This design was run with a modified .lib file in place of the original IHP SG13G2 PDK's. Gate delays, capacitances and power were changed (see the excerpt below), so these are not the results of the original IHP SG13G2. The PDK's .lef, .gds and wire RC files are unchanged.

$ cat src/rtl/lsu_pkg.sv
// Shared types and decode helpers for the load/store unit.
// Holds funct3 encodings, FSM states and size/legality decode.
package lsu_pkg;

    localparam logic [2:0] LB  = 3'b000;
    localparam logic [2:0] LH  = 3'b001;
    localparam logic [2:0] LW  = 3'b010;
    localparam logic [2:0] LBU = 3'b100;
    localparam logic [2:0] LHU = 3'b101;
    localparam logic [2:0] SB  = 3'b000;
    localparam logic [2:0] SH  = 3'b001;
    localparam logic [2:0] SW  = 3'b010;

    typedef enum logic [1:0] {
        IDLE,
        FIRST,
        SECOND,
        RESP
    } lsu_state_e;

    function automatic logic [2:0] size_of(input logic [2:0] f3);
        case (f3)
            LB, LBU: return 3'd1;
            LH, LHU: return 3'd2;
            default: return 3'd4;
        endcase
    endfunction

    function automatic logic illegal(input logic we,
                                     input logic [2:0] f3);
        if (we)
            return !(f3 == SB || f3 == SH || f3 == SW);
        return !(f3 == LB || f3 == LH || f3 == LW ||
                 f3 == LBU || f3 == LHU);
    endfunction

endpackage

$ cat src/rtl/lsu_if.sv
// Request/response handshake bundle between execute and the LSU.
// master = execute side, slave = load/store unit.
interface lsu_if;

    logic        i_req_valid;
    logic        o_req_ready;
    logic        i_req_we;
    logic [2:0]  i_req_funct3;
    logic [31:0] i_req_addr;
    logic [31:0] i_req_wdata;
    logic        o_rsp_valid;
    logic [31:0] o_rsp_rdata;
    logic        o_rsp_err;

    modport master (
        output i_req_valid, i_req_we, i_req_funct3,
        output i_req_addr, i_req_wdata,
        input  o_req_ready, o_rsp_valid,
        input  o_rsp_rdata, o_rsp_err
    );

    modport slave (
        input  i_req_valid, i_req_we, i_req_funct3,
        input  i_req_addr, i_req_wdata,
        output o_req_ready, o_rsp_valid,
        output o_rsp_rdata, o_rsp_err
    );

endinterface

$ cat src/rtl/lsu_align.sv
// Combinational lane mask, store alignment and load extraction.
// Works on a 64-bit two-word window so split accesses need no special case.
module lsu_align
    import lsu_pkg::*;
(
    input  logic [1:0]  i_off,
    input  logic [2:0]  i_size,
    input  logic [2:0]  i_funct3,
    input  logic [31:0] i_wdata,
    input  logic [31:0] i_lo,
    input  logic [31:0] i_hi,
    output logic [7:0]  o_m8,
    output logic [63:0] o_d64,
    output logic [31:0] o_ldata
);

    logic [7:0]  w_lanes;
    logic [5:0]  w_sh;
    logic [31:0] w_v;

    always_comb begin
        w_lanes = 8'h0F;
        unique case (1'b1)
            (i_size == 3'd1): w_lanes = 8'h01;
            (i_size == 3'd2): w_lanes = 8'h03;
            default:          w_lanes = 8'h0F;
        endcase
    end

    assign w_sh  = {1'b0, i_off, 3'b000};
    assign o_m8  = w_lanes << i_off;
    assign o_d64 = {32'b0, i_wdata} << w_sh;
    assign w_v   = 32'({i_hi, i_lo} >> w_sh);

    always_comb begin
        o_ldata = '0;
        case (i_funct3)
            LB:      o_ldata = {{24{w_v[7]}}, w_v[7:0]};
            LH:      o_ldata = {{16{w_v[15]}}, w_v[15:0]};
            LW:      o_ldata = w_v;
            LBU:     o_ldata = {24'b0, w_v[7:0]};
            LHU:     o_ldata = {16'b0, w_v[15:0]};
            default: o_ldata = '0;
        endcase
    end

endmodule

$ cat src/rtl/load_store_unit.sv
// Load/store unit: one request at a time, split across two memory
// cycles when the access straddles a word boundary.
module load_store_unit
    import lsu_pkg::*;
#(
    parameter int MEM_AW = 9
) (
    input  logic              i_clk,
    input  logic              i_reset,
    lsu_if.slave              bus,
    output logic              o_mem_wren,
    output logic [3:0]        o_mem_bmask,
    output logic [MEM_AW-1:0] o_mem_addr,
    output logic [31:0]       o_mem_wdata,
    input  logic [31:0]       i_mem_rdata
);

    lsu_state_e          r_state;
    lsu_state_e          w_next;
    logic                r_we;
    logic [2:0]          r_f3;
    logic [MEM_AW+1:0]   r_addr;
    logic [31:0]         r_wdata;
    logic [31:0]         r_lo;
    logic [31:0]         r_hi;
    logic                r_err;

    logic                w_hs;
    logic [2:0]          w_in_size;
    logic                w_in_split;
    logic                w_req_err;
    logic [2:0]          w_size;
    logic [1:0]          w_off;
    logic [MEM_AW-1:0]   w_w0;
    logic                w_split;
    logic [7:0]          w_m8;
    logic [63:0]         w_d64;
    logic [31:0]         w_ldata;

    assign w_hs      = bus.i_req_valid & bus.o_req_ready;
    assign w_in_size = size_of(bus.i_req_funct3);
    assign w_in_split = ({2'b00, bus.i_req_addr[1:0]} +
                         {1'b0, w_in_size}) > 4'd4;

    // A split at the last word would touch a byte past the memory.
    assign w_req_err = illegal(bus.i_req_we, bus.i_req_funct3) |
                       (|bus.i_req_addr[31:MEM_AW+2]) |
                       (w_in_split & (&bus.i_req_addr[MEM_AW+1:2]));

    assign w_size  = size_of(r_f3);
    assign w_off   = r_addr[1:0];
    assign w_w0    = r_addr[MEM_AW+1:2];
    assign w_split = ({2'b00, w_off} + {1'b0, w_size}) > 4'd4;

    lsu_align u_align (
        .i_off    (w_off),
        .i_size   (w_size),
        .i_funct3 (r_f3),
        .i_wdata  (r_wdata),
        .i_lo     (r_lo),
        .i_hi     (r_hi),
        .o_m8     (w_m8),
        .o_d64    (w_d64),
        .o_ldata  (w_ldata)
    );

    always_ff @(posedge i_clk or negedge i_reset) begin
        if (!i_reset)
            r_state <= IDLE;
        else
            r_state <= w_next;
    end

    always_ff @(posedge i_clk or negedge i_reset) begin
        if (!i_reset) begin
            r_we    <= 1'b0;
            r_f3    <= '0;
            r_addr  <= '0;
            r_wdata <= '0;
            r_lo    <= '0;
            r_hi    <= '0;
            r_err   <= 1'b0;
        end else begin
            if (w_hs) begin
                r_we    <= bus.i_req_we;
                r_f3    <= bus.i_req_funct3;
                r_addr  <= bus.i_req_addr[MEM_AW+1:0];
                r_wdata <= bus.i_req_wdata;
                r_err   <= w_req_err;
                r_hi    <= '0;
            end
            if (r_state == FIRST)
                r_lo <= i_mem_rdata;
            if (r_state == SECOND)
                r_hi <= i_mem_rdata;
        end
    end

    always_comb begin
        w_next          = r_state;
        bus.o_req_ready = 1'b0;
        bus.o_rsp_valid = 1'b0;
        bus.o_rsp_rdata = '0;
        bus.o_rsp_err   = 1'b0;
        o_mem_wren      = 1'b0;
        o_mem_bmask     = '0;
        o_mem_addr      = '0;
        o_mem_wdata     = '0;
        case (r_state)
            IDLE: begin
                bus.o_req_ready = 1'b1;
                if (bus.i_req_valid)
                    w_next = w_req_err ? RESP : FIRST;
            end
            FIRST: begin
                o_mem_wren  = r_we;
                o_mem_bmask = w_m8[3:0];
                o_mem_addr  = w_w0;
                o_mem_wdata = w_d64[31:0];
                w_next      = w_split ? SECOND : RESP;
            end
            SECOND: begin
                o_mem_wren  = r_we;
                o_mem_bmask = w_m8[7:4];
                o_mem_addr  = w_w0 + MEM_AW'(1);
                o_mem_wdata = w_d64[63:32];
                w_next      = RESP;
            end
            RESP: begin
                bus.o_rsp_valid = 1'b1;
                bus.o_rsp_err   = r_err;
                bus.o_rsp_rdata = (r_err | r_we) ? '0 : w_ldata;
                w_next          = IDLE;
            end
            default: w_next = IDLE;
        endcase
    end

endmodule

$ cat src/flat_wrapper.sv
// flat-port wrapper written by rule: the top's interface ports become plain ports
module load_store_unit_flat import lsu_pkg::*;
#(
    parameter int MEM_AW = 9
)
  (i_clk, i_reset, o_mem_wren, o_mem_bmask, o_mem_addr, o_mem_wdata, i_mem_rdata, bus_i_req_valid, bus_i_req_we, bus_i_req_funct3, bus_i_req_addr, bus_i_req_wdata, bus_o_req_ready, bus_o_rsp_valid, bus_o_rsp_rdata, bus_o_rsp_err);
  lsu_if bus_i ();
  input  logic i_clk;
  input  logic i_reset;
  output logic o_mem_wren;
  output logic [3:0] o_mem_bmask;
  output logic [MEM_AW-1:0] o_mem_addr;
  output logic [31:0] o_mem_wdata;
  input  logic [31:0] i_mem_rdata;
  input wire logic [$bits(bus_i.i_req_valid)-1:0] bus_i_req_valid;
  input wire logic [$bits(bus_i.i_req_we)-1:0] bus_i_req_we;
  input wire logic [$bits(bus_i.i_req_funct3)-1:0] bus_i_req_funct3;
  input wire logic [$bits(bus_i.i_req_addr)-1:0] bus_i_req_addr;
  input wire logic [$bits(bus_i.i_req_wdata)-1:0] bus_i_req_wdata;
  output wire logic [$bits(bus_i.o_req_ready)-1:0] bus_o_req_ready;
  output wire logic [$bits(bus_i.o_rsp_valid)-1:0] bus_o_rsp_valid;
  output wire logic [$bits(bus_i.o_rsp_rdata)-1:0] bus_o_rsp_rdata;
  output wire logic [$bits(bus_i.o_rsp_err)-1:0] bus_o_rsp_err;
  assign bus_i.i_req_valid = bus_i_req_valid;
  assign bus_i.i_req_we = bus_i_req_we;
  assign bus_i.i_req_funct3 = bus_i_req_funct3;
  assign bus_i.i_req_addr = bus_i_req_addr;
  assign bus_i.i_req_wdata = bus_i_req_wdata;
  assign bus_o_req_ready = bus_i.o_req_ready;
  assign bus_o_rsp_valid = bus_i.o_rsp_valid;
  assign bus_o_rsp_rdata = bus_i.o_rsp_rdata;
  assign bus_o_rsp_err = bus_i.o_rsp_err;
  load_store_unit #(.MEM_AW(MEM_AW)) u_core (.i_clk(i_clk), .i_reset(i_reset), .bus(bus_i), .o_mem_wren(o_mem_wren), .o_mem_bmask(o_mem_bmask), .o_mem_addr(o_mem_addr), .o_mem_wdata(o_mem_wdata), .i_mem_rdata(i_mem_rdata));
endmodule
$ cat config.mk
export PLATFORM = ihp-sg13g2
export DESIGN_NAME = load_store_unit_flat
export DESIGN_NICKNAME = d
export VERILOG_FILES = /design/src/rtl/lsu_pkg.sv /design/src/rtl/lsu_if.sv /design/src/rtl/lsu_align.sv /design/src/rtl/load_store_unit.sv /design/src/flat_wrapper.sv
export SDC_FILE = /design/constraint.sdc
export NUM_CORES = 1
export LEC_CHECK = 0
export ABC_AREA = 1
export BUFFER_PORTS_ARGS = -buffer_cell sg13g2_buf_2
export CAP_MARGIN = 25
export CORE_MARGIN = 24
export CORE_UTILIZATION = 44
export CTS_CLUSTER_DIAMETER = 30
export DETAILED_ROUTE_END_ITERATION = 10
export LIB_FILES = /design/modified/sg13g2_stdcell_typ_1p20V_25C.lib
export PLACE_DENSITY = 0.68
export SKIP_CTS_REPAIR_TIMING = 1
export SLEW_MARGIN = 15
export SYNTH_ARGS = -nofsm -noshare
export SYNTH_HDL_FRONTEND = slang
export SYNTH_SLANG_ARGS = --single-unit
export TNS_END_PERCENT = 30
$ cat constraint.sdc
create_clock -name i_clk -period 2.1 [get_ports i_clk]
set_input_delay 0.42 -clock i_clk [delete_from_list [all_inputs] [get_ports i_clk]]
set_output_delay 0.42 -clock i_clk [all_outputs]
set_load 0.02 [all_outputs]
$ cat ihp-sg13g2_excerpts/config.mk
# Some lines of ihp-sg13g2/config.mk
# A value set with ?= is a default, which the design's own settings replace.
export DONT_USE_CELLS += \
sg13g2_lgcp_1 \
sg13g2_sighold \
sg13g2_slgcp_1 \
sg13g2_dfrbp_2
export IO_PLACER_V ?= Metal2
export IO_PLACER_H ?= Metal3
export CORE_MARGIN ?= 17.5
export PLACE_DENSITY ?= 0.65
export MIN_ROUTING_LAYER    ?= Metal2
export MAX_ROUTING_LAYER    ?= Metal5
$ cat ihp-sg13g2_excerpts/tech.lef
# Some lines of ihp-sg13g2/lef/sg13g2_tech.lef
LAYER Metal1
  TYPE ROUTING ;
  DIRECTION HORIZONTAL ;
  PITCH 0.42 ;
  WIDTH 0.16 ;
END Metal1
LAYER Metal2
  TYPE ROUTING ;
  DIRECTION VERTICAL ;
  PITCH 0.48 ;
  WIDTH 0.20 ;
END Metal2
LAYER Metal3
  TYPE ROUTING ;
  DIRECTION HORIZONTAL ;
  PITCH 0.42 ;
  WIDTH 0.20 ;
END Metal3
LAYER Metal4
  TYPE ROUTING ;
  DIRECTION VERTICAL ;
  PITCH 0.48 ;
  WIDTH 0.20 ;
END Metal4
LAYER Metal5
  TYPE ROUTING ;
  DIRECTION HORIZONTAL ;
  PITCH 0.42 ;
  WIDTH 0.20 ;
END Metal5
# Some lines of ihp-sg13g2/lef/sg13g2_stdcell.lef
SITE CoreSite
  CLASS CORE ;
  SIZE 0.48 BY 3.78 ;
END CoreSite
$ cat ihp-sg13g2_excerpts/setRC.tcl
# Some lines of ihp-sg13g2/setRC.tcl
# kohm/um and pF/um, for estimates until the routed wires are extracted.
set_layer_rc -layer Metal2 -resistance 2.53519E-03 -capacitance 1.69121E-04
set_layer_rc -layer Metal3 -resistance 1.54329E-03 -capacitance 1.82832E-04
set_layer_rc -layer Metal4 -resistance 6.31424E-04 -capacitance 1.66454E-04
set_layer_rc -layer Metal5 -resistance 6.84051E-04 -capacitance 8.57431E-05
set_wire_rc -signal -resistance 2.07259E-03 -capacitance 1.73072E-04
set_wire_rc -clock -resistance 2.48603E-03 -capacitance 1.44812E-04
$ cat ihp-sg13g2_excerpts/modified/cells.lib
/* modified .lib: these are not the original PDK's values */
/* Excerpt of the modified library that the flow read. It holds, for a selection of cell families,
   the type with the most instances after synthesis of the first run. Some cells of the worst setup
   path after layout of the first run are included. Some of that path's arcs have their delay table,
   with only the index points near the path's slews and loads. The other tables are samples, cut to
   their first index points. Other cells, attributes and tables are omitted. */
/* /design/modified/sg13g2_stdcell_typ_1p20V_25C.lib (modified) */
library (sg13g2_stdcell_typ_1p20V_25C) {
  delay_model : table_lookup;
  capacitive_load_unit (1,pf);
  leakage_power_unit : "1pW";
  time_unit : "1ns";
  voltage_unit : "1V";
  nom_voltage : 1.2;
  power_lut_template (POWER_7x7ds1) {
    variable_1 : input_transition_time;
    variable_2 : total_output_net_capacitance;
  }
  lu_table_template (TIMING_DELAY_7x7ds1) {
    variable_1 : input_net_transition;
    variable_2 : total_output_net_capacitance;
  }
  power_lut_template (passive_POWER_7x1ds1) {
    variable_1 : input_transition_time;
  }
  cell (sg13g2_a21oi_1) {
    area : 9.072;
    cell_leakage_power : 136.228;
    pin (Y) {
      direction : "output";
      function : "!((A1*A2)+B1)";
      max_capacitance : 0.3;
      timing () {
        related_pin : "A1";
        timing_sense : negative_unate;
        timing_type : combinational;
        cell_rise (TIMING_DELAY_7x7ds1) {
          index_1 ("0.0186, 0.0966");
          index_2 ("0.001, 0.0234");
          values ( \
            "0.0337753, 0.128666", \
            "0.0523064, 0.152037" \
          );
        }
      }
    }
    pin (A1) {
      direction : "input";
      capacitance : 0.00406879;
      rise_capacitance : 0.00403099;
      fall_capacitance : 0.00410659;
    }
    pin (A2) {
      direction : "input";
      capacitance : 0.00411681;
      rise_capacitance : 0.00417936;
      fall_capacitance : 0.00405427;
    }
    pin (B1) {
      direction : "input";
      capacitance : 0.00388569;
      rise_capacitance : 0.00398088;
      fall_capacitance : 0.00379052;
    }
  }
  cell (sg13g2_and4_1) {
    area : 14.5152;
    cell_leakage_power : 167.1;
    pin (X) {
      direction : "output";
      function : "(A*B*C*D)";
      max_capacitance : 0.3;
      timing () {
        related_pin : "A";
        timing_sense : positive_unate;
        timing_type : combinational;
        cell_rise (TIMING_DELAY_7x7ds1) {
          index_1 ("0.0186, 0.0966");
          index_2 ("0.001, 0.0234, 0.039");
          values ( \
            "0.125161, 0.216315, 0.26644", \
            "0.158246, 0.250154, 0.30019" \
          );
        }
      }
    }
    pin (A) {
      direction : "input";
      capacitance : 0.0020854;
      rise_capacitance : 0.00207363;
      fall_capacitance : 0.00209716;
    }
    pin (B) {
      direction : "input";
      capacitance : 0.0021963;
      rise_capacitance : 0.00222663;
      fall_capacitance : 0.00216595;
    }
    pin (C) {
      direction : "input";
      capacitance : 0.00219225;
      rise_capacitance : 0.00223077;
      fall_capacitance : 0.00215372;
    }
    pin (D) {
      direction : "input";
      capacitance : 0.00219925;
      rise_capacitance : 0.00224609;
      fall_capacitance : 0.00215241;
    }
  }
  cell (sg13g2_buf_2) {
    area : 9.072;
    cell_leakage_power : 197.884;
    pin (X) {
      direction : "output";
      function : "A";
      max_capacitance : 0.6;
      timing () {
        related_pin : "A";
        timing_sense : positive_unate;
        timing_type : combinational;
        cell_rise (TIMING_DELAY_7x7ds1) {
          index_1 ("0.0186, 0.0966, 0.174");
          index_2 ("0.001, 0.0468");
          values ( \
            "0.0661606, 0.148918", \
            "0.11034, 0.194373", \
            "0.138925, 0.224706" \
          );
        }
      }
    }
    pin (A) {
      direction : "input";
      capacitance : 0.0024621;
      rise_capacitance : 0.00250322;
      fall_capacitance : 0.00242099;
    }
  }
  cell (sg13g2_dfrbpq_1) {
    area : 48.9888;
    cell_leakage_power : 770.879;
    pin (Q) {
      direction : "output";
      function : "IQ";
      max_capacitance : 0.3;
    }
    pin (CLK) {
      direction : "input";
      capacitance : 0.00301895;
      rise_capacitance : 0.00323659;
      fall_capacitance : 0.00276504;
      internal_power () {
        rise_power (passive_POWER_7x1ds1) {
          index_1 ("0.0186, 0.0966");
          values ( \
            "0.00916884, 0.00884821" \
          );
        }
      }
    }
    pin (D) {
      direction : "input";
      capacitance : 0.00154739;
      rise_capacitance : 0.00153639;
      fall_capacitance : 0.00155839;
    }
    pin (RESET_B) {
      direction : "input";
      capacitance : 0.00554446;
      rise_capacitance : 0.00555528;
      fall_capacitance : 0.00553543;
    }
    ff (IQ,IQN) {
      clear : "RESET_B'";
      clocked_on : "CLK";
      next_state : "D";
    }
  }
  cell (sg13g2_dfrbpq_2) {
    area : 50.8032;
    pin (Q) {
      direction : "output";
      function : "IQ";
      max_capacitance : 0.6;
      timing () {
        related_pin : "CLK";
        timing_sense : non_unate;
        timing_type : rising_edge;
        cell_rise (TIMING_DELAY_7x7ds1) {
          index_1 ("0.0186, 0.0966");
          index_2 ("0.001, 0.0468, 0.078");
          values ( \
            "0.169154, 0.241637, 0.285632", \
            "0.207078, 0.279553, 0.323514" \
          );
        }
      }
    }
    pin (CLK) {
      direction : "input";
      capacitance : 0.00302918;
      rise_capacitance : 0.00324719;
      fall_capacitance : 0.00277482;
    }
    pin (D) {
      direction : "input";
      capacitance : 0.00155138;
      rise_capacitance : 0.00154053;
      fall_capacitance : 0.00156223;
    }
    pin (RESET_B) {
      direction : "input";
      capacitance : 0.00559248;
      rise_capacitance : 0.00560378;
      fall_capacitance : 0.00558308;
    }
    ff (IQ,IQN) {
      clear : "RESET_B'";
      clocked_on : "CLK";
      next_state : "D";
    }
  }
  cell (sg13g2_inv_1) {
    area : 5.4432;
    cell_leakage_power : 64.2633;
    pin (Y) {
      direction : "output";
      function : "!(A)";
      max_capacitance : 0.3;
      timing () {
        related_pin : "A";
        timing_sense : negative_unate;
        timing_type : combinational;
        cell_rise (TIMING_DELAY_7x7ds1) {
          index_1 ("0.0186, 0.0966");
          index_2 ("0.001, 0.0234");
          values ( \
            "0.024472, 0.101027", \
            "0.0474017, 0.151581" \
          );
        }
      }
    }
    pin (A) {
      direction : "input";
      capacitance : 0.00375636;
      rise_capacitance : 0.00382415;
      fall_capacitance : 0.00368858;
    }
  }
  cell (sg13g2_mux2_1) {
    area : 18.144;
    cell_leakage_power : 396.606;
    pin (X) {
      direction : "output";
      function : "(!S*A0)+(S*A1)";
      max_capacitance : 0.3;
      timing () {
        related_pin : "A0";
        timing_sense : positive_unate;
        timing_type : combinational;
        cell_rise (TIMING_DELAY_7x7ds1) {
          index_1 ("0.0186, 0.0966");
          index_2 ("0.001, 0.0234, 0.039");
          values ( \
            "0.0653205, 0.123709, 0.160411", \
            "0.0946831, 0.153347, 0.190128" \
          );
        }
      }
    }
    pin (A0) {
      direction : "input";
      capacitance : 0.00305861;
      rise_capacitance : 0.00310531;
      fall_capacitance : 0.00301189;
    }
    pin (A1) {
      direction : "input";
      capacitance : 0.00317307;
      rise_capacitance : 0.00321959;
      fall_capacitance : 0.00312655;
    }
    pin (S) {
      direction : "input";
      capacitance : 0.00555534;
      rise_capacitance : 0.00560625;
      fall_capacitance : 0.00550443;
    }
  }
  cell (sg13g2_nand2_1) {
    area : 7.2576;
    cell_leakage_power : 134.055;
    pin (Y) {
      direction : "output";
      function : "!(A*B)";
      max_capacitance : 0.3;
      timing () {
        related_pin : "A";
        timing_sense : negative_unate;
        timing_type : combinational;
        cell_fall (TIMING_DELAY_7x7ds1) {
          index_1 ("0.0186, 0.0966, 0.174, 0.3294");
          index_2 ("0.001, 0.0234, 0.039");
          values ( \
            "0.0211045, 0.0868994, 0.131518", \
            "0.0370518, 0.115919, 0.161124", \
            "0.0460409, 0.140839, 0.189133", \
            "0.0583338, 0.180009, 0.236664" \
          );
        }
      }
      internal_power () {
        related_pin : "B";
        rise_power (POWER_7x7ds1) {
          index_1 ("0.0186, 0.0966");
          index_2 ("0.001, 0.0234");
          values ( \
            "0.00164961, 0.00177438", \
            "0.0015206, 0.00165926" \
          );
        }
      }
    }
    pin (A) {
      direction : "input";
      capacitance : 0.00271277;
      rise_capacitance : 0.00275198;
      fall_capacitance : 0.00267357;
    }
    pin (B) {
      direction : "input";
      capacitance : 0.00279943;
      rise_capacitance : 0.00291027;
      fall_capacitance : 0.00268859;
    }
  }
  cell (sg13g2_nor2_1) {
    area : 7.2576;
    cell_leakage_power : 120.239;
    pin (Y) {
      direction : "output";
      function : "!(A+B)";
      max_capacitance : 0.3;
      timing () {
        related_pin : "A";
        timing_sense : negative_unate;
        timing_type : combinational;
        cell_rise (TIMING_DELAY_7x7ds1) {
          index_1 ("0.0186, 0.0966, 0.174");
          index_2 ("0.001, 0.0234, 0.039");
          values ( \
            "0.0482401, 0.198855, 0.3021", \
            "0.0754522, 0.234646, 0.338239", \
            "0.0902382, 0.265875, 0.37079" \
          );
        }
      }
    }
    pin (A) {
      direction : "input";
      capacitance : 0.00367922;
      rise_capacitance : 0.00364474;
      fall_capacitance : 0.00371371;
    }
    pin (B) {
      direction : "input";
      capacitance : 0.00353206;
      rise_capacitance : 0.00362125;
      fall_capacitance : 0.00344286;
    }
  }
  cell (sg13g2_o21ai_1) {
    area : 9.072;
    cell_leakage_power : 197.558;
    pin (Y) {
      direction : "output";
      function : "!((A1+A2)*B1)";
      max_capacitance : 0.3;
      timing () {
        related_pin : "A1";
        timing_sense : negative_unate;
        timing_type : combinational;
        cell_fall (TIMING_DELAY_7x7ds1) {
          index_1 ("0.0186, 0.0966");
          index_2 ("0.001, 0.0234, 0.039");
          values ( \
            "0.0458793, 0.13997, 0.204035", \
            "0.0724801, 0.174789, 0.239318" \
          );
        }
      }
      timing () {
        related_pin : "A2";
        timing_sense : negative_unate;
        timing_type : combinational;
        cell_rise (TIMING_DELAY_7x7ds1) {
          index_1 ("0.0186, 0.0966, 0.174");
          index_2 ("0.001, 0.0234");
          values ( \
            "0.057899, 0.2142", \
            "0.0870184, 0.249472", \
            "0.107457, 0.283927" \
          );
        }
      }
      internal_power () {
        related_pin : "B1";
        rise_power (POWER_7x7ds1) {
          index_1 ("0.0186, 0.0966, 0.174");
          index_2 ("0.001, 0.0234, 0.039");
          values ( \
            "0.00234755, 0.00305944, 0.00304888", \
            "0.00213496, 0.00273227, 0.00278629", \
            "0.00234049, 0.00253175, 0.00272076" \
          );
        }
      }
    }
    pin (A1) {
      direction : "input";
      capacitance : 0.00354013;
      rise_capacitance : 0.00363739;
      fall_capacitance : 0.00344287;
    }
    pin (A2) {
      direction : "input";
      capacitance : 0.00350763;
      rise_capacitance : 0.00370392;
      fall_capacitance : 0.00331134;
    }
    pin (B1) {
      direction : "input";
      capacitance : 0.00337011;
      rise_capacitance : 0.0034646;
      fall_capacitance : 0.00327562;
    }
  }
  cell (sg13g2_or2_1) {
    area : 9.072;
    cell_leakage_power : 193.024;
    pin (X) {
      direction : "output";
      function : "(A+B)";
      max_capacitance : 0.3;
      timing () {
        related_pin : "A";
        timing_sense : positive_unate;
        timing_type : combinational;
        cell_rise (TIMING_DELAY_7x7ds1) {
          index_1 ("0.0186, 0.0966");
          index_2 ("0.001, 0.0234");
          values ( \
            "0.037202, 0.0807451", \
            "0.0617301, 0.105618" \
          );
        }
      }
    }
    pin (A) {
      direction : "input";
      capacitance : 0.00259219;
      rise_capacitance : 0.00258227;
      fall_capacitance : 0.0026021;
    }
    pin (B) {
      direction : "input";
      capacitance : 0.00241198;
      rise_capacitance : 0.00246641;
      fall_capacitance : 0.00235753;
    }
  }
}
Results with the modified .lib:
After elaboration in Yosys (flattened, before gate mapping)
Cells that the tools add are included. Widths: inputs -> output; s select.

Bits of input ports: 103. Output and inout bits: 81. Register bits after elaboration: 114.

Add/subtract/negate cells: 3. Equality and inequality tests: 14. Bitwise gates (word level): 5. Shifts and indexed selects: 3. Muxes and demuxes: 22. Magnitude comparators: 2. Reductions and logical operators: 17.

Operators by type and width (number): $pmux 32 s5 (1); $mux 32 (4); $pmux 32 s2 (1); $shl 32x5->64 (1); $shr 64x5->32 (1); $reduce_or 21->1 (1); $pmux 9 s2 (1); $pmux 4 s2 (2); $eq 3x3->1 const B (4); $pmux 3 s2 (2); $reduce_or 2->1 (5); $add 9x1->9 const B (1); $eq 3x1->1 const B (3); $eq 3x2->1 const B (3); $reduce_and 9->1 (1); $add 2x3->4 (2); $gt 4x3->1 const B (2); $mux 1 (8); $pmux 2 s4 (1); $shl 8x2->8 (1); $logic_not 3->1 (2); $eq 2x2->1 const B (2); $logic_or 1x1->1 (4); $mux 2 (2); other kinds (7) (11).

Logic depth before layout (Yosys ltp)
Gate-level depths: netlist of the first run.

Depth in word-level cells: 12. Gate-level depth with buffers: 10. Depth with buffers taken out: 8.

Hierarchy
Synthesis of the first run repeated with hierarchy kept, for this count alone.

Cell total of the unflattened synthesis: 1081. Area total of the unflattened synthesis: 14233.9 µm².

Modules (own cells, without submodules): load_store_unit (area each 10068.1 µm², seq. area each 5584.7 µm², cells each 614, instances 1); lsu_align (area each 4165.9 µm², seq. area each 0.0 µm², cells each 467, instances 1).

Worst setup path before layout of the first run
Ideal clock, no wire load.

Path type: reg2out. Start: register u_core.r_state[1]. End: output o_mem_wdata[0]. Stages on the path, launching flop included: 11. Arrival: 0.952 ns. Setup slack: 0.728 ns. Cell sequence: dfrbpq_1 > inv_4 > nand2_2 > buf_8 > inv_4 > nand2_1 > buf_4 > inv_8 > nand2_1 > buf_4 > o21ai_1.

Word-level cells in the longest chain between the ends: 2.

Ends and longest elaborated chain: start: declaration (RTL line load_store_unit.sv:18) `lsu_state_e r_state;`; start signal: assignment (RTL line load_store_unit.sv:71) `r_state <= w_next;`; $eq 2x2->1 or $eq 2x1->1 (tied branches) (RTL line load_store_unit.sv:109) `case (r_state)`; $pmux 32 s2 * (RTL line load_store_unit.sv:109); end: declaration (RTL line flat_wrapper.sv:13) `output logic [31:0] o_mem_wdata;`.

Mark *: on every way between the ends. The rest lies on a longest branch, timed or not.

Final worst setup path of the first run
Start: register u_core.r_addr[0]. End: output bus_o_rsp_rdata[22].

Word-level cells in the longest chain between the ends: 4.

Ends and longest elaborated chain: start: declaration (RTL line load_store_unit.sv:22) `logic [MEM_AW+1:0] r_addr;`; start signal: assignment (RTL line load_store_unit.sv:87) `r_addr <= bus.i_req_addr[MEM_AW+1:0];`; $shr 64x5->32 (RTL line lsu_align.sv:33) `assign w_v = 32'({i_hi, i_lo} >> w_sh);`; $pmux 32 s5 (RTL line lsu_align.sv:37) `case (i_funct3)`; $mux 32 (RTL line load_store_unit.sv:132) `bus.o_rsp_rdata = (r_err | r_we) ? '0 : w_ldata;`; $mux 32 (RTL line load_store_unit.sv:109); end: declaration (RTL line flat_wrapper.sv:22) `output wire logic [$bits(bus_i.o_rsp_rdata)-1:0] bus_o_rsp_rdata;`.

Every way passes these cells.

Use of the excerpt's cells after synthesis of the first run
Instances and area: nand2_1 (number 177, area of all instances 1284.6 µm²); o21ai_1 (number 132, area of all instances 1197.5 µm²); dfrbpq_1 (number 106, area of all instances 5192.8 µm²); inv_1 (number 86, area of all instances 468.1 µm²); a21oi_1 (number 69, area of all instances 626.0 µm²); mux2_1 (number 59, area of all instances 1070.5 µm²); nor2_1 (number 34, area of all instances 246.8 µm²); buf_2 (number 22, area of all instances 199.6 µm²); or2_1 (number 2, area of all instances 18.1 µm²); and4_1 (number 1, area of all instances 14.5 µm²); other types (18) (number 181, area of all instances 2077.4 µm²); all cells (number 869, area of all instances 12395.9 µm²).

Cell delays on the worst setup path of the routed design of the first run
Loads are pin plus wire capacitance. Wire resistance can move a delay away from a plain table lookup.

Path type: reg2out. Launch clock arrival: 0.3503 ns.

Arcs: dfrbpq_2 (pins CLK -> Q, edges rise -> rise, wire delay to the input 0.0000 ns, input slew 0.0362 ns, fanout 8, load 0.0320 pF, arc delay 0.2265 ns, output arrival 0.5768 ns); buf_2 (pins A -> X, edges rise -> rise, wire delay to the input 0.0004 ns, input slew 0.0764 ns, fanout 2, load 0.0109 pF, arc delay 0.1170 ns, output arrival 0.6942 ns); buf_4 (pins A -> X, edges rise -> rise, wire delay to the input 0.0001 ns, input slew 0.0415 ns, fanout 8, load 0.0407 pF, arc delay 0.1360 ns, output arrival 0.8303 ns); buf_2 (pins A -> X, edges rise -> rise, wire delay to the input 0.0011 ns, input slew 0.0659 ns, fanout 5, load 0.0222 pF, arc delay 0.1313 ns, output arrival 0.9628 ns); buf_4 (pins A -> X, edges rise -> rise, wire delay to the input 0.0004 ns, input slew 0.0660 ns, fanout 8, load 0.0337 pF, arc delay 0.1452 ns, output arrival 1.1083 ns); o21ai_1 (pins A1 -> Y, edges rise -> fall, wire delay to the input 0.0003 ns, input slew 0.0590 ns, fanout 2, load 0.0116 pF, arc delay 0.1059 ns, output arrival 1.2146 ns); o21ai_1 (pins A2 -> Y, edges fall -> rise, wire delay to the input 0.0002 ns, input slew 0.0852 ns, fanout 1, load 0.0070 pF, arc delay 0.1260 ns, output arrival 1.3407 ns); nand2_1 (pins A -> Y, edges rise -> fall, wire delay to the input 0.0001 ns, input slew 0.1076 ns, fanout 1, load 0.0033 pF, arc delay 0.0467 ns, output arrival 1.3875 ns); nand3_1 (pins C -> Y, edges fall -> rise, wire delay to the input 0.0000 ns, input slew 0.0327 ns, fanout 1, load 0.0047 pF, arc delay 0.0335 ns, output arrival 1.4211 ns); nand2_1 (pins A -> Y, edges rise -> fall, wire delay to the input 0.0000 ns, input slew 0.0343 ns, fanout 1, load 0.0050 pF, arc delay 0.0364 ns, output arrival 1.4575 ns); inv_1 (pins A -> Y, edges fall -> rise, wire delay to the input 0.0000 ns, input slew 0.0346 ns, fanout 1, load 0.0029 pF, arc delay 0.0361 ns, output arrival 1.4937 ns); buf_2 (pins A -> X, edges rise -> rise, wire delay to the input 0.0000 ns, input slew 0.0271 ns, fanout 1, load 0.0231 pF, arc delay 0.1107 ns, output arrival 1.6044 ns).

Arrival: 1.6048 ns. Data required time: 1.6800 ns. Setup slack: 0.0752 ns.

Results with the modified .lib:
==> results.md, run 1 <==
- 0 antenna diodes ended up in the layout.
- The congestion estimate from routability-driven global placement came to 0.554.
- TritonCTS built the clock tree.
- Yosys attributes the largest share of cell area to dfrbpq_1 42%, nand2_1 10%, o21ai_1 9.7%.
- The worst setup path is launched from a flip-flop.
- After detailed routing, the total wire length is 31,100 µm.
- The initial utilization of the core area, before any placement, comes to 0.455.
- The via count of the first global-routing pass was 6,669.
- The switching fraction of total power is 0.364.
- In this run the cell area of the synthesized design comes to 12,400 µm².
- Clock tree synthesis found a total of 106 sinks.
- The clock insertion delay at the later pin of the skew report is 0.35 ns.
- Input and output buffers added on the ports amount to 183.
- The first global-routing pass estimated 46,000 µm of wire.
- In this run the horizontal extent of the chip is 216 µm.
- The worst pin sits at a relative slew slack of 0.819.
- Setup repair after global routing could not meet its margin everywhere.
- Entering global routing, the biggest net connects 17 pins.
- The area share of the largest cell type after synthesis is 0.419.
- The max-slew violation total from the final report is 0.
- The number of buffers created by CTS is 17.
- The total die area is 46,600 µm².
- The number of storage elements in the synthesis netlist is 106.
- For this run, design rule violations remaining after detail routing come to 0.
- The synthesized netlist net count is 972.
- The final non-filler cell total is 1,129.
- The most common flop cell mapped by yosys is dfrbpq_1.
- The filler cells instantiated in the layout total 1,605.
- The cell sitting at the root of the clock tree is a buf_8.
- The critical path is of the flip-flop to output port type.
- The total number of H-tree levels is 4.
- Tap insertion was completed with 0 tapcells.
- The run finished, with violations left.
- The number of hold-slack violations in the final timing report is 0.
- The post-detailed-route count of antenna-violating nets is 0.
- The number of buffer and inverter stages on the critical path is 6.
- The tool flagged a number of max-cap violations equal to 0.
- The library cell contributing the largest single delay on the critical path is dfrbpq_2.
- The total non-filler cell area in the finished layout is 15,000 µm².
- IR analysis of the VDD net gives a maximum drop of 10.4 mV.
- The total overflow left after global routing is 0.
- The core outline area is 27,200 µm².
- The first detailed-routing pass ran for 5 iterations.
- Across the routed clock network, the largest skew measured is 0.00241 ns.
- The signal on the critical path passes through buf_2 -> buf_4 -> buf_2 -> buf_4 -> o21ai_1 -> o21ai_1 -> nand2_1 -> nand3_1 -> nand2_1 -> inv_1 -> buf_2.
- The floorplan step set the die height to 216 µm.
- The final-stage net count is 1,228.
- The first routing iteration left 392 violations.
- Setup violations remaining at the end of the flow were counted as 0.
- The shortest clock period the worst path allows after layout is 2.02 ns.
- The max-fanout violation count is 1.
- The share of total power dissipated in the clock network is 0.182.
- Dividing the detail-routed wire length by the instance count gives 27.5 µm.
- After technology mapping, the gate count stands at 869.
- The top cell type by total area after synthesis is dfrbpq_1.
- Of all nets on the critical path, the largest fanout is 8.
- The worst hold-check path type is input pin to flip-flop.
- The actual slew at the worst max-slew pin is 0.453 ns.
- The share of the Yosys chip area taken by registers is 0.419.
- The per-cell via count in the routed design is 5.78.
- For the worst setup path, the data arrival time is 1.60 ns.
- The synthesized area divided by synthesized cell count is 14.3 µm².
- The total number of placement rows is 43.
- Derived from the worst setup path, the maximum achievable clock frequency is 0.494 GHz.
- The post-DP HPWL is 25,800 µm.
- The cell leakage power is 1460 nW.
- The number of cells in the design after placement is 1,103.
- The number of distinct standard cells referenced by the synthesized netlist is 28.
- The number of top-level pins is 184.
- From synthesis to final layout, the design area changed by 20.8%.
- The warning count from the yosys run is 1.
- Internal power comes to 6.96 mW.
- The biggest cell delay along the critical path is 0.23 ns.
- The number of antenna violations at the first check in global routing was 0.
- The cell family contributing the most delay on the critical path is buffers and inverters.
- For the final routed database, the setup TNS stands at 0 ns.
- Clock-pin slew was measured on the worst setup and hold paths at 0.04 ns.
- Among all cell types in the netlist, the one instantiated most often is nand2_1.
- The register area is 5190 µm².
- At the worst endpoint, the required time is 1.68 ns.
- Across every metal layer, demand over resource in global routing totals 0.0885.
- The relative contribution of combinational cells to total power is 0.465.
- Of the available clock period, the critical path in the final layout requires 0.964.
- Counting along the longest clock path gives a buffer depth of 2.
- The checks that failed: fanout limit.
- The cell repeated most along the worst path is buf_2.
- The footprint of the multi-input gates is 5750 µm².
- The share of cells above drive strength 1 is 0.232.
- The endpoint kind of the worst setup timing path is an output port.
- The power per cell area is 730 nW/µm².
- The net switching power figure is 3.98 mW.
- After synthesis, the most frequently instantiated cells are 177 x nand2_1, 132 x o21ai_1, 106 x dfrbpq_1, 86 x inv_1.
- The via count of the routed design is 6,521.
- The placed instances occupy a cell area of 14,000 µm².
- The portion of total power attributed to sequential cells is 0.353.
-- logic make-up (layout without fill, tap and decap cells) --
| group | after synthesis | in the layout | synth area share |
|---|---|---|---|
| buf+inv | 157 | 417 | 0.117 |
| compound gates | 212 | 212 | 0.158 |
| mux | 60 | 60 | 0.0880 |
| simple gates | 334 | 334 | 0.218 |
| flops | 106 | 106 | 0.419 |
-- through the flow --
step	utilization	total power [mW]	hold slack, ns	worst slack [ns]
2_1_floorplan	-	7.53	0.259	0.728
3_3_place_gp	0.514	8.77	0.276	0.365
3_5_place_dp	0.514	8.82	0.276	0.178
4_1_cts	0.545	10.8	0.222	-0.212
5_1_grt	0.550	11.6	0.216	-0.0723
6_report	0.550	10.9	0.243	0.0752
-- power groups by stage --
stage          combinational (mW)  sequential, mW  clock, mW
2_1_floorplan                3.83            3.70          0
3_3_place_gp                 4.90            3.87          0
3_5_place_dp                 4.94            3.88          0
4_1_cts                      4.96            3.86       2.01
5_1_grt                      5.58            3.94       2.08
6_report                     5.09            3.86       1.99
-- state kept, by name, summed over array words and instances (netlist names) --
signal / cells
u_core.r_lo: 32
u_core.r_wdata: 32
u_core.r_hi: 24
u_core.r_addr: 11
u_core.r_f3: 3
u_core.r_state: 2
u_core.r_err: 1
u_core.r_we: 1
-- worst paths after layout --
| kind | from | to | slack (ns) | cells after the start |
|---|---|---|---|---|
| max | u_core.r_addr[0]$_DFFE_PN0P_ | bus_o_rsp_rdata[22] | 0.08 | 11 |
| min | i_mem_rdata[10] | u_core.r_hi[10]$_DFFE_PN0P_ | 0.24 | 3 |
| max reg2reg | u_core.r_state[1]$_DFFE_PN0P_ | u_core.r_lo[29]$_DFFE_PN0P_ | 0.58 | 6 |
| min reg2reg | u_core.r_lo[7]$_DFFE_PN0P_ | u_core.r_lo[7]$_DFFE_PN0P_ | 0.29 | 2 |
| max in group asynchronous | i_reset | u_core.r_hi[12]$_DFFE_PN0P_ | 1.05 | 3 |
| min in group asynchronous | i_reset | u_core.r_addr[6]$_DFFE_PN0P_ | 0.36 | 1 |
-- tightest hold or removal path: cells and delay by family --
family	cells	cell delay (ns)
AND/OR/NAND/NOR	1	0.03
AO/OA/AOI/OAI	1	0.04
buffers and inverters	1	0.07
-- per-layer routing --
layer / vias to the layer above / track usage / wire (µm)
Metal4: 0 / 0.00221 / 857
Metal3: 133 / 0.145 / 14000
Metal1: 3475 / - / -
Metal2: 2913 / 0.214 / 16200
Metal5: - / 0 / 0
-- cells in the final DEF (no fill, tap or decap), types with 27 or more instances in the layout --
cell type    n
buf_2      207
nand2_1    177
o21ai_1    132
dfrbpq_1   105
inv_1       85
buf_1       79
nand3_1     69
a21oi_1     69
mux2_1      59
nor2_1      34
nand2b_1    27
-- area by class of cell --
| type | instances | share of cell area |
|---|---|---|
| flip-flops and latches | 106 | 0.347 |
| inverters | 97 | 0.0386 |
| multi-input cells | 606 | 0.384 |
| repair buffers | 297 | 0.175 |
| clock buffers | 23 | 0.0558 |
(Power assumes the default switching activity.)
==> run 2: changes to the inputs <==
Settings changed: SETUP_SLACK_MARGIN set to 0.15.
Results with the modified .lib:
==> results.md, run 2 (same netlist as run 1, synthesis figures left out) <==
- The final-stage net count is 1,240 (+0.98%).
- The die extent in x is 216 µm (unchanged).
- The initial cell density of the core is 0.455 (unchanged).
- The DRC violations left is 0 (unchanged).
- The library cell used most frequently in the layout, excluding fill and tap cells, is buf_2.
- The minimum setup slack after placement is 0.178 ns (unchanged).
- The number of antenna violations at the first check in global routing is 0 (unchanged).
- The detailed-routing iteration count for the pre-antenna-repair pass came to 4 (-1).
- The total Metal4 wirelength after detailed routing was 907 µm (+5.8%).
- In this run the most critical hold path is launched from i_mem_rdata[10].
- The setup violation total in the final timing report is 0 (unchanged).
- The wire length per cell is 27.7 µm (+0.51%).
- The number of inserted diodes is 0 (unchanged).
- The clock insertion delay at the later pin of the skew report is 0.35 ns (about the same).
- The largest registers in the layout are u_core.r_lo: 32 flops, u_core.r_wdata: 32 flops, u_core.r_hi: 24 flops.
- The number of top-level pins is 184 (unchanged).
- The data arrival at the endpoint of the critical path is 1.54 ns (-0.06 ns).
- The worst setup skew after layout was 0.00324 ns (+0.000835 ns).
- The shortest clock period the worst path allows after layout is 1.96 ns (-0.0659 ns).
- The most numerous cell type found on the critical path is buf_8.
- The biggest cell delay along the critical path is 0.25 ns (+0.02 ns).
- The post-DP HPWL is 25,800 µm (unchanged).
- The worst-case reg-to-reg path depth is 6 (unchanged).
- The maximum clock frequency came to 0.510 GHz (+3.4%).
- The worst hold-check path type is input pin to flip-flop.
- The overall power after layout is 11.5 mW (+5.4%).
- The number of clock sinks was 106 (unchanged).
- The required time at the endpoint of the critical path is 1.68 ns (about the same).
- The pin count of the biggest net entering global routing is 17 (unchanged).
- The via count of the first global-routing pass is 6,669 (unchanged).
- The number of hold-slack violations in the final timing report is 0 (unchanged).
- The checks that failed: fanout limit.
- The sum of overflow across all layers after global routing is 0 (unchanged).
- The total number of H-tree levels came to 4 (unchanged).
- The register clock-pin slew on the reported worst setup and hold paths came to 0.04 ns (about the same).
- The worst setup margin is 0.141 ns (+0.0659 ns).
- The total of max-cap violations is 0 (unchanged).
- The die outline height was 216 µm (unchanged).
- The number of buffers on the longest clock path is 2 (unchanged).
- The worst ir drop on vdd came to 13.5 mV (+30%).
- The final period utilization is 0.933 (-0.0314).
- The total detailed-routing wirelength is 31,600 µm (+1.6%).
- The library cells used most frequently in the layout, excluding fill and tap cells, are 186 x buf_2, 168 x nand2_1, 132 x o21ai_1.
- The aggregate global-route resource usage is 0.0885 (unchanged).
- The first-pass GRT wire length is 46,000 µm (unchanged).
- The share of cells above drive strength 1 is 0.262 (+0.0300).
- The routed length on Metal2 is 16,500 µm (+1.9%).
- The post-detailed-route count of antenna-violating nets is 0 (unchanged).
- The type of the setup path with the least slack is flip-flop to output port.
- The max-fanout violation count is 1 (unchanged).
- In this run the critical register-to-register path is launched from u_core.r_state[1]$_DFFE_PN0P_.
- Traced cell by cell, the critical path runs through buf_8 -> buf_16 -> a21oi_1 -> a22oi_1 -> nand3b_1 -> buf_2 -> nand3_1 -> nand2_1 -> inv_2 -> buf_8.
- The beginning of the critical path is u_core.r_addr[0]$_DFFE_PN0P_.
- The tap cell count is 0 (unchanged).
- The peak fanout along the critical path is 8 (unchanged).
- The clock root buffer is buf_8.
- The total die area is 46,600 µm² (unchanged).
- The number of filler cells placed in the layout came to 1,523 (-5.1%).
- The startpoint type of the worst setup path is a flip-flop.
- The placer congestion estimate came to 0.554 (unchanged).
- The number of buffers created by CTS is 17 (unchanged).
- The total number of placement rows is 43 (unchanged).
- The via count of the routed design is 6,624 (+1.6%).
- The cell leakage power is 1400 nW (-3.9%).
- The routed length on Metal3 came to 14,100 µm (+0.65%).
- The worst setup path is captured at an output port.
- The power per cell area was 729 nW/µm² (-0.14%).
- The number of DRC markers in iteration 0 is 320 (-18%).
- The total non-filler cell area in the finished layout is 15,800 µm² (+5.6%).
- The actual slew at the worst max-slew pin is 0.453 ns (-0.000323 ns).
- The final total negative setup slack is 0 ns (unchanged).
- The largest individual stage delay along the critical path comes from the cell dfrbpq_2.
- Setup repair after global routing could not meet its margin everywhere.
- The cell count of the worst hold path was 3 (unchanged).
- The layout-stage area growth over the synthesis result is 27.6%.
- The total placed instance area is 14,000 µm² (unchanged).
- The CTS tree is built.
- The run finished, with violations left.
- The relative slew slack was 0.819 (about the same).
- The per-cell via count in the routed design is 5.81 (+0.51%).
- The number of buffer cells added on primary ports came to 183 (unchanged).
- The core outline area is 27,200 µm² (unchanged).
- The max-slew violation total from the final report is 0 (unchanged).
-- run 2: worst paths after layout --
path	end	slack, ns
max	bus_o_rsp_rdata[18]	0.14
min	u_core.r_hi[10]$_DFFE_PN0P_	0.24
max reg2reg	u_core.r_lo[29]$_DFFE_PN0P_	0.58
min reg2reg	u_core.r_hi[7]$_DFFE_PN0P_	0.29
max in group asynchronous	u_core.r_hi[12]$_DFFE_PN0P_	1.04
min in group asynchronous	u_core.r_addr[6]$_DFFE_PN0P_	0.36
-- run 2: layer usage --
layer / global-route usage / part of all wire
Metal2: 0.214 / 0.52
Metal3: 0.145 / 0.45
Metal4: 0.00221 / 0.029
Metal5: 0 / 0.0011
-- run 2: through the flow --
step	util	hold slack, ns	instances
detailed placement	0.514	0.276	1103
floorplan	-	0.259	869
global route	0.581	0.216	1141
global placement	0.514	0.276	1102
CTS	0.545	0.222	1126
finish	0.581	0.243	1141
-- run 2: worst max-delay path: cells and delay by family, from the launching register on --
family / cells / cell delay (ns)
and+or+nand+nor: 3 / 0.24
buffers and inverters: 5 / 0.56
AOI/OAI and AO/OA: 2 / 0.13
DFF: 1 / 0.25
-- run 2: cell type report --
| class | count | area, µm² | share of cell area |
|---|---|---|---|
| Sequential cell | 106 | 5200 | 0.329 |
| Multi-Input combinational cell | 606 | 5790 | 0.366 |
| Clock buffer | 23 | 836 | 0.0529 |
| Inverter | 97 | 608 | 0.0384 |
| Timing Repair Buffer | 309 | 3380 | 0.214 |
-- run 2: report_power, final --
| part | internal [mW] | total [mW] | switching (mW) |
|---|---|---|---|
| sequential | 3.37 | 3.87 | 0.492 |
| clock | 1.40 | 1.99 | 0.593 |
| combinational | 2.67 | 5.68 | 3.01 |
==> run 3: changes to the inputs <==
Settings changed: PLACE_DENSITY 0.68 to 0.66, SYNTH_HIERARCHICAL set to 1.
Results with the modified .lib:
==> results.md, run 3 <==
- The share of cells above drive strength 1 was 0.248 (-0.0139).
- The number of filler cells placed in the layout is 1,724 (+13%).
- The total Metal4 wirelength after detailed routing is 1100 µm (+21%).
- The shortest clock period the worst path allows after layout is 2.01 ns (+0.0513 ns).
- The number of buffer cells added on primary ports came to 183 (unchanged).
- The routed length on Metal3 is 15,700 µm (+12%).
- The actual slew at the worst max-slew pin is 0.310 ns (-0.143 ns).
- The number of buffers on the longest clock path is 2 (unchanged).
- The wire length per cell was 25.8 µm (-6.8%).
- The total placed instance area came to 15,400 µm² (+9.9%).
- The number of inserted diodes is 0 (unchanged).
- The total number of placement rows is 45 (+4.7%).
- The worst setup skew after layout came to 0.00434 ns (+0.00110 ns).
- The total of max-cap violations was 0 (unchanged).
- The cell leakage power was 1560 nW (+11%).
- The CTS tree is built.
- The worst-case reg-to-reg path depth came to 7 (+1).
- The final period utilization is 0.957 (+0.0244).
- The worst setup margin came to 0.0898 ns (-0.0513 ns).
- The warning count from the yosys run is 5 (+4).
- Setup repair after global routing could not meet its margin everywhere.
- The type of the setup path with the least slack is flip-flop to output port.
- The total detailed-routing wirelength is 34,300 µm (+8.6%).
- The pin count of the biggest net entering global routing is 17 (unchanged).
- The die outline height is 224 µm (+3.9%).
- The synthesized area divided by synthesized cell count came to 13.0 µm² (-8.7%).
- The power per cell area came to 741 nW/µm² (+1.6%).
- The total non-filler cell area in the finished layout is 17,100 µm² (+7.8%).
- The path class of the tightest hold or removal check is input pin to flip-flop.
- The core outline area is 30,000 µm² (+10%).
- The number of antenna violations at the first check in global routing was 0 (unchanged).
- The number of hold-slack violations in the final timing report is 0 (unchanged).
- The total die area came to 50,300 µm² (+7.9%).
- The max-slew violation total from the final report is 0 (unchanged).
- The die extent in x was 224 µm (+3.9%).
- The DRC violations left came to 0 (unchanged).
- The placer congestion estimate was 0.572 (+3.2%).
- The tap cell count is 0 (unchanged).
- The mapped cell area is 13,700 µm² (+10%).
- The data arrival at the endpoint of the critical path was 1.59 ns (+0.05 ns).
- The number of top-level pins is 184 (unchanged).
- The worst ir drop on vdd is 20.6 mV (+53%).
- The post-detailed-route count of antenna-violating nets is 0 (unchanged).
- The largest registers in the layout are u_core/r_lo: 32 flops, u_core/r_wdata: 32 flops, u_core/r_hi: 24 flops.
- The worst hold margin is 0.237 ns (-0.00571 ns).
- The tree is rooted in a buf_8.
- The first-pass GRT wire length is 50,800 µm (+10%).
- The clock insertion delay at the later pin of the skew report was 0.35 ns (about the same).
- The total number of H-tree levels came to 4 (unchanged).
- The gate count of the mapped netlist is 1,049 (+21%).
- The startpoint type of the worst setup path is a flip-flop.
- The via count of the routed design is 7,611 (+15%).
- The peak fanout along the critical path is 8 (unchanged).
- The minimum setup slack after placement is 0.218 ns (+0.0398 ns).
- The relative slew slack is 0.876 (+0.0568).
- The overall power after layout is 12.6 mW (+9.5%).
- In the layout the commonest cells are 212 x nand2_1, 206 x buf_2, 142 x inv_1.
- The initial cell density of the core is 0.456 (+0.000877).
- The register clock-pin slew on the reported worst setup and hold paths is 0.04 ns (about the same).
- The final-stage net count is 1,429 (+15%).
- The number of clock sinks is 106 (unchanged).
- The via count of the first global-routing pass was 7,602 (+14%).
- The sum of overflow across all layers after global routing is 0 (unchanged).
- The library cell used most frequently in the layout, excluding fill and tap cells, is nand2_1.
- The per-cell via count in the routed design is 5.72 (-1.4%).
- The maximum clock frequency is 0.497 GHz (-2.6%).
- The detailed-routing iteration count for the pre-antenna-repair pass is 5 (+1).
- The required time at the endpoint of the critical path is 1.68 ns (about the same).
- The flow ran to the end, but the final reports show violations.
- The number of DRC markers in iteration 0 is 406 (+27%).
- The aggregate global-route resource usage is 0.0871 (-0.00142).
- The post-DP HPWL is 28,100 µm (+8.6%).
- Compared with the post-synthesis result, the final layout area differs by 24.8%.
- The checks that failed: fanout limit.
- The number of buffers created by CTS came to 17 (unchanged).
- The cell count of the worst hold path was 3 (unchanged).
- The final total negative setup slack is 0 ns (unchanged).
- The setup violation total in the final timing report is 0 (unchanged).
- The worst setup path is captured at an output port.
- The max-fanout violation count was 1 (unchanged).
- The routed length on Metal2 is 17,500 µm (+5.7%).
## run 3: worst max-delay path: stages (launching register included)
cell	delay (ns)
dfrbpq_2	0.27
buf_16	0.14
buf_16	0.09
nand2_2	0.03
nand3_1	0.04
nand3b_1	0.09
buf_8	0.12
buf_8	0.09
nand3_1	0.03
inv_1	0.05
nor3_2	0.14
buf_8	0.14
## run 3: area by class of cell
cell class / instances / area (µm²) / area share
Multi-Input combinational cell: 694 / 6640 / 0.390
Sequential cell: 106 / 5200 / 0.305
Timing Repair Buffer: 334 / 3350 / 0.196
Inverter: 164 / 958 / 0.0562
Clock buffer: 23 / 836 / 0.0491
Tie cell: 9 / 65.3 / 0.00383
## run 3: where the power goes
| group | total (mW) | switching [mW] | internal [mW] |
|---|---|---|---|
| combinational | 6.65 | 3.68 | 2.97 |
| clock | 2.01 | 0.607 | 1.40 |
| sequential | 3.98 | 0.599 | 3.38 |
## run 3: worst paths after layout
check                                            endpoint                     startpoint  slack, ns
setup / recovery                      bus_o_rsp_rdata[22]   u_core/r_addr[0]$_DFFE_PN0P_       0.09
hold / removal                u_core/r_hi[13]$_DFFE_PN0P_                i_mem_rdata[13]       0.24
setup reg to reg              u_core/r_lo[29]$_DFFE_PN0P_  u_core/r_state[1]$_DFFE_PN0P_       0.65
hold reg to reg                u_core/r_lo[1]$_DFFE_PN0P_     u_core/r_lo[1]$_DFFE_PN0P_       0.28
max in group asynchronous   u_core/r_state[0]$_DFFE_PN0P_                        i_reset       1.19
min in group asynchronous  u_core/r_wdata[13]$_DFFE_PN0P_                        i_reset       0.37
## run 3: through the flow
stage | utilization | cells
after floorplan | - | 1057
after detailed placement | 0.514 | 1295
after global placement | 0.514 | 1295
after global routing | 0.569 | 1330
final | 0.569 | 1330
after CTS | 0.542 | 1318
## run 3: metal layers
layer / global-route usage / part of all wire / vias up
Metal1: - / - / 3994
Metal4: 0.000172 / 0.032 / 0
Metal3: 0.146 / 0.46 / 193
Metal5: 0 / 0 / -
Metal2: 0.208 / 0.51 / 3424
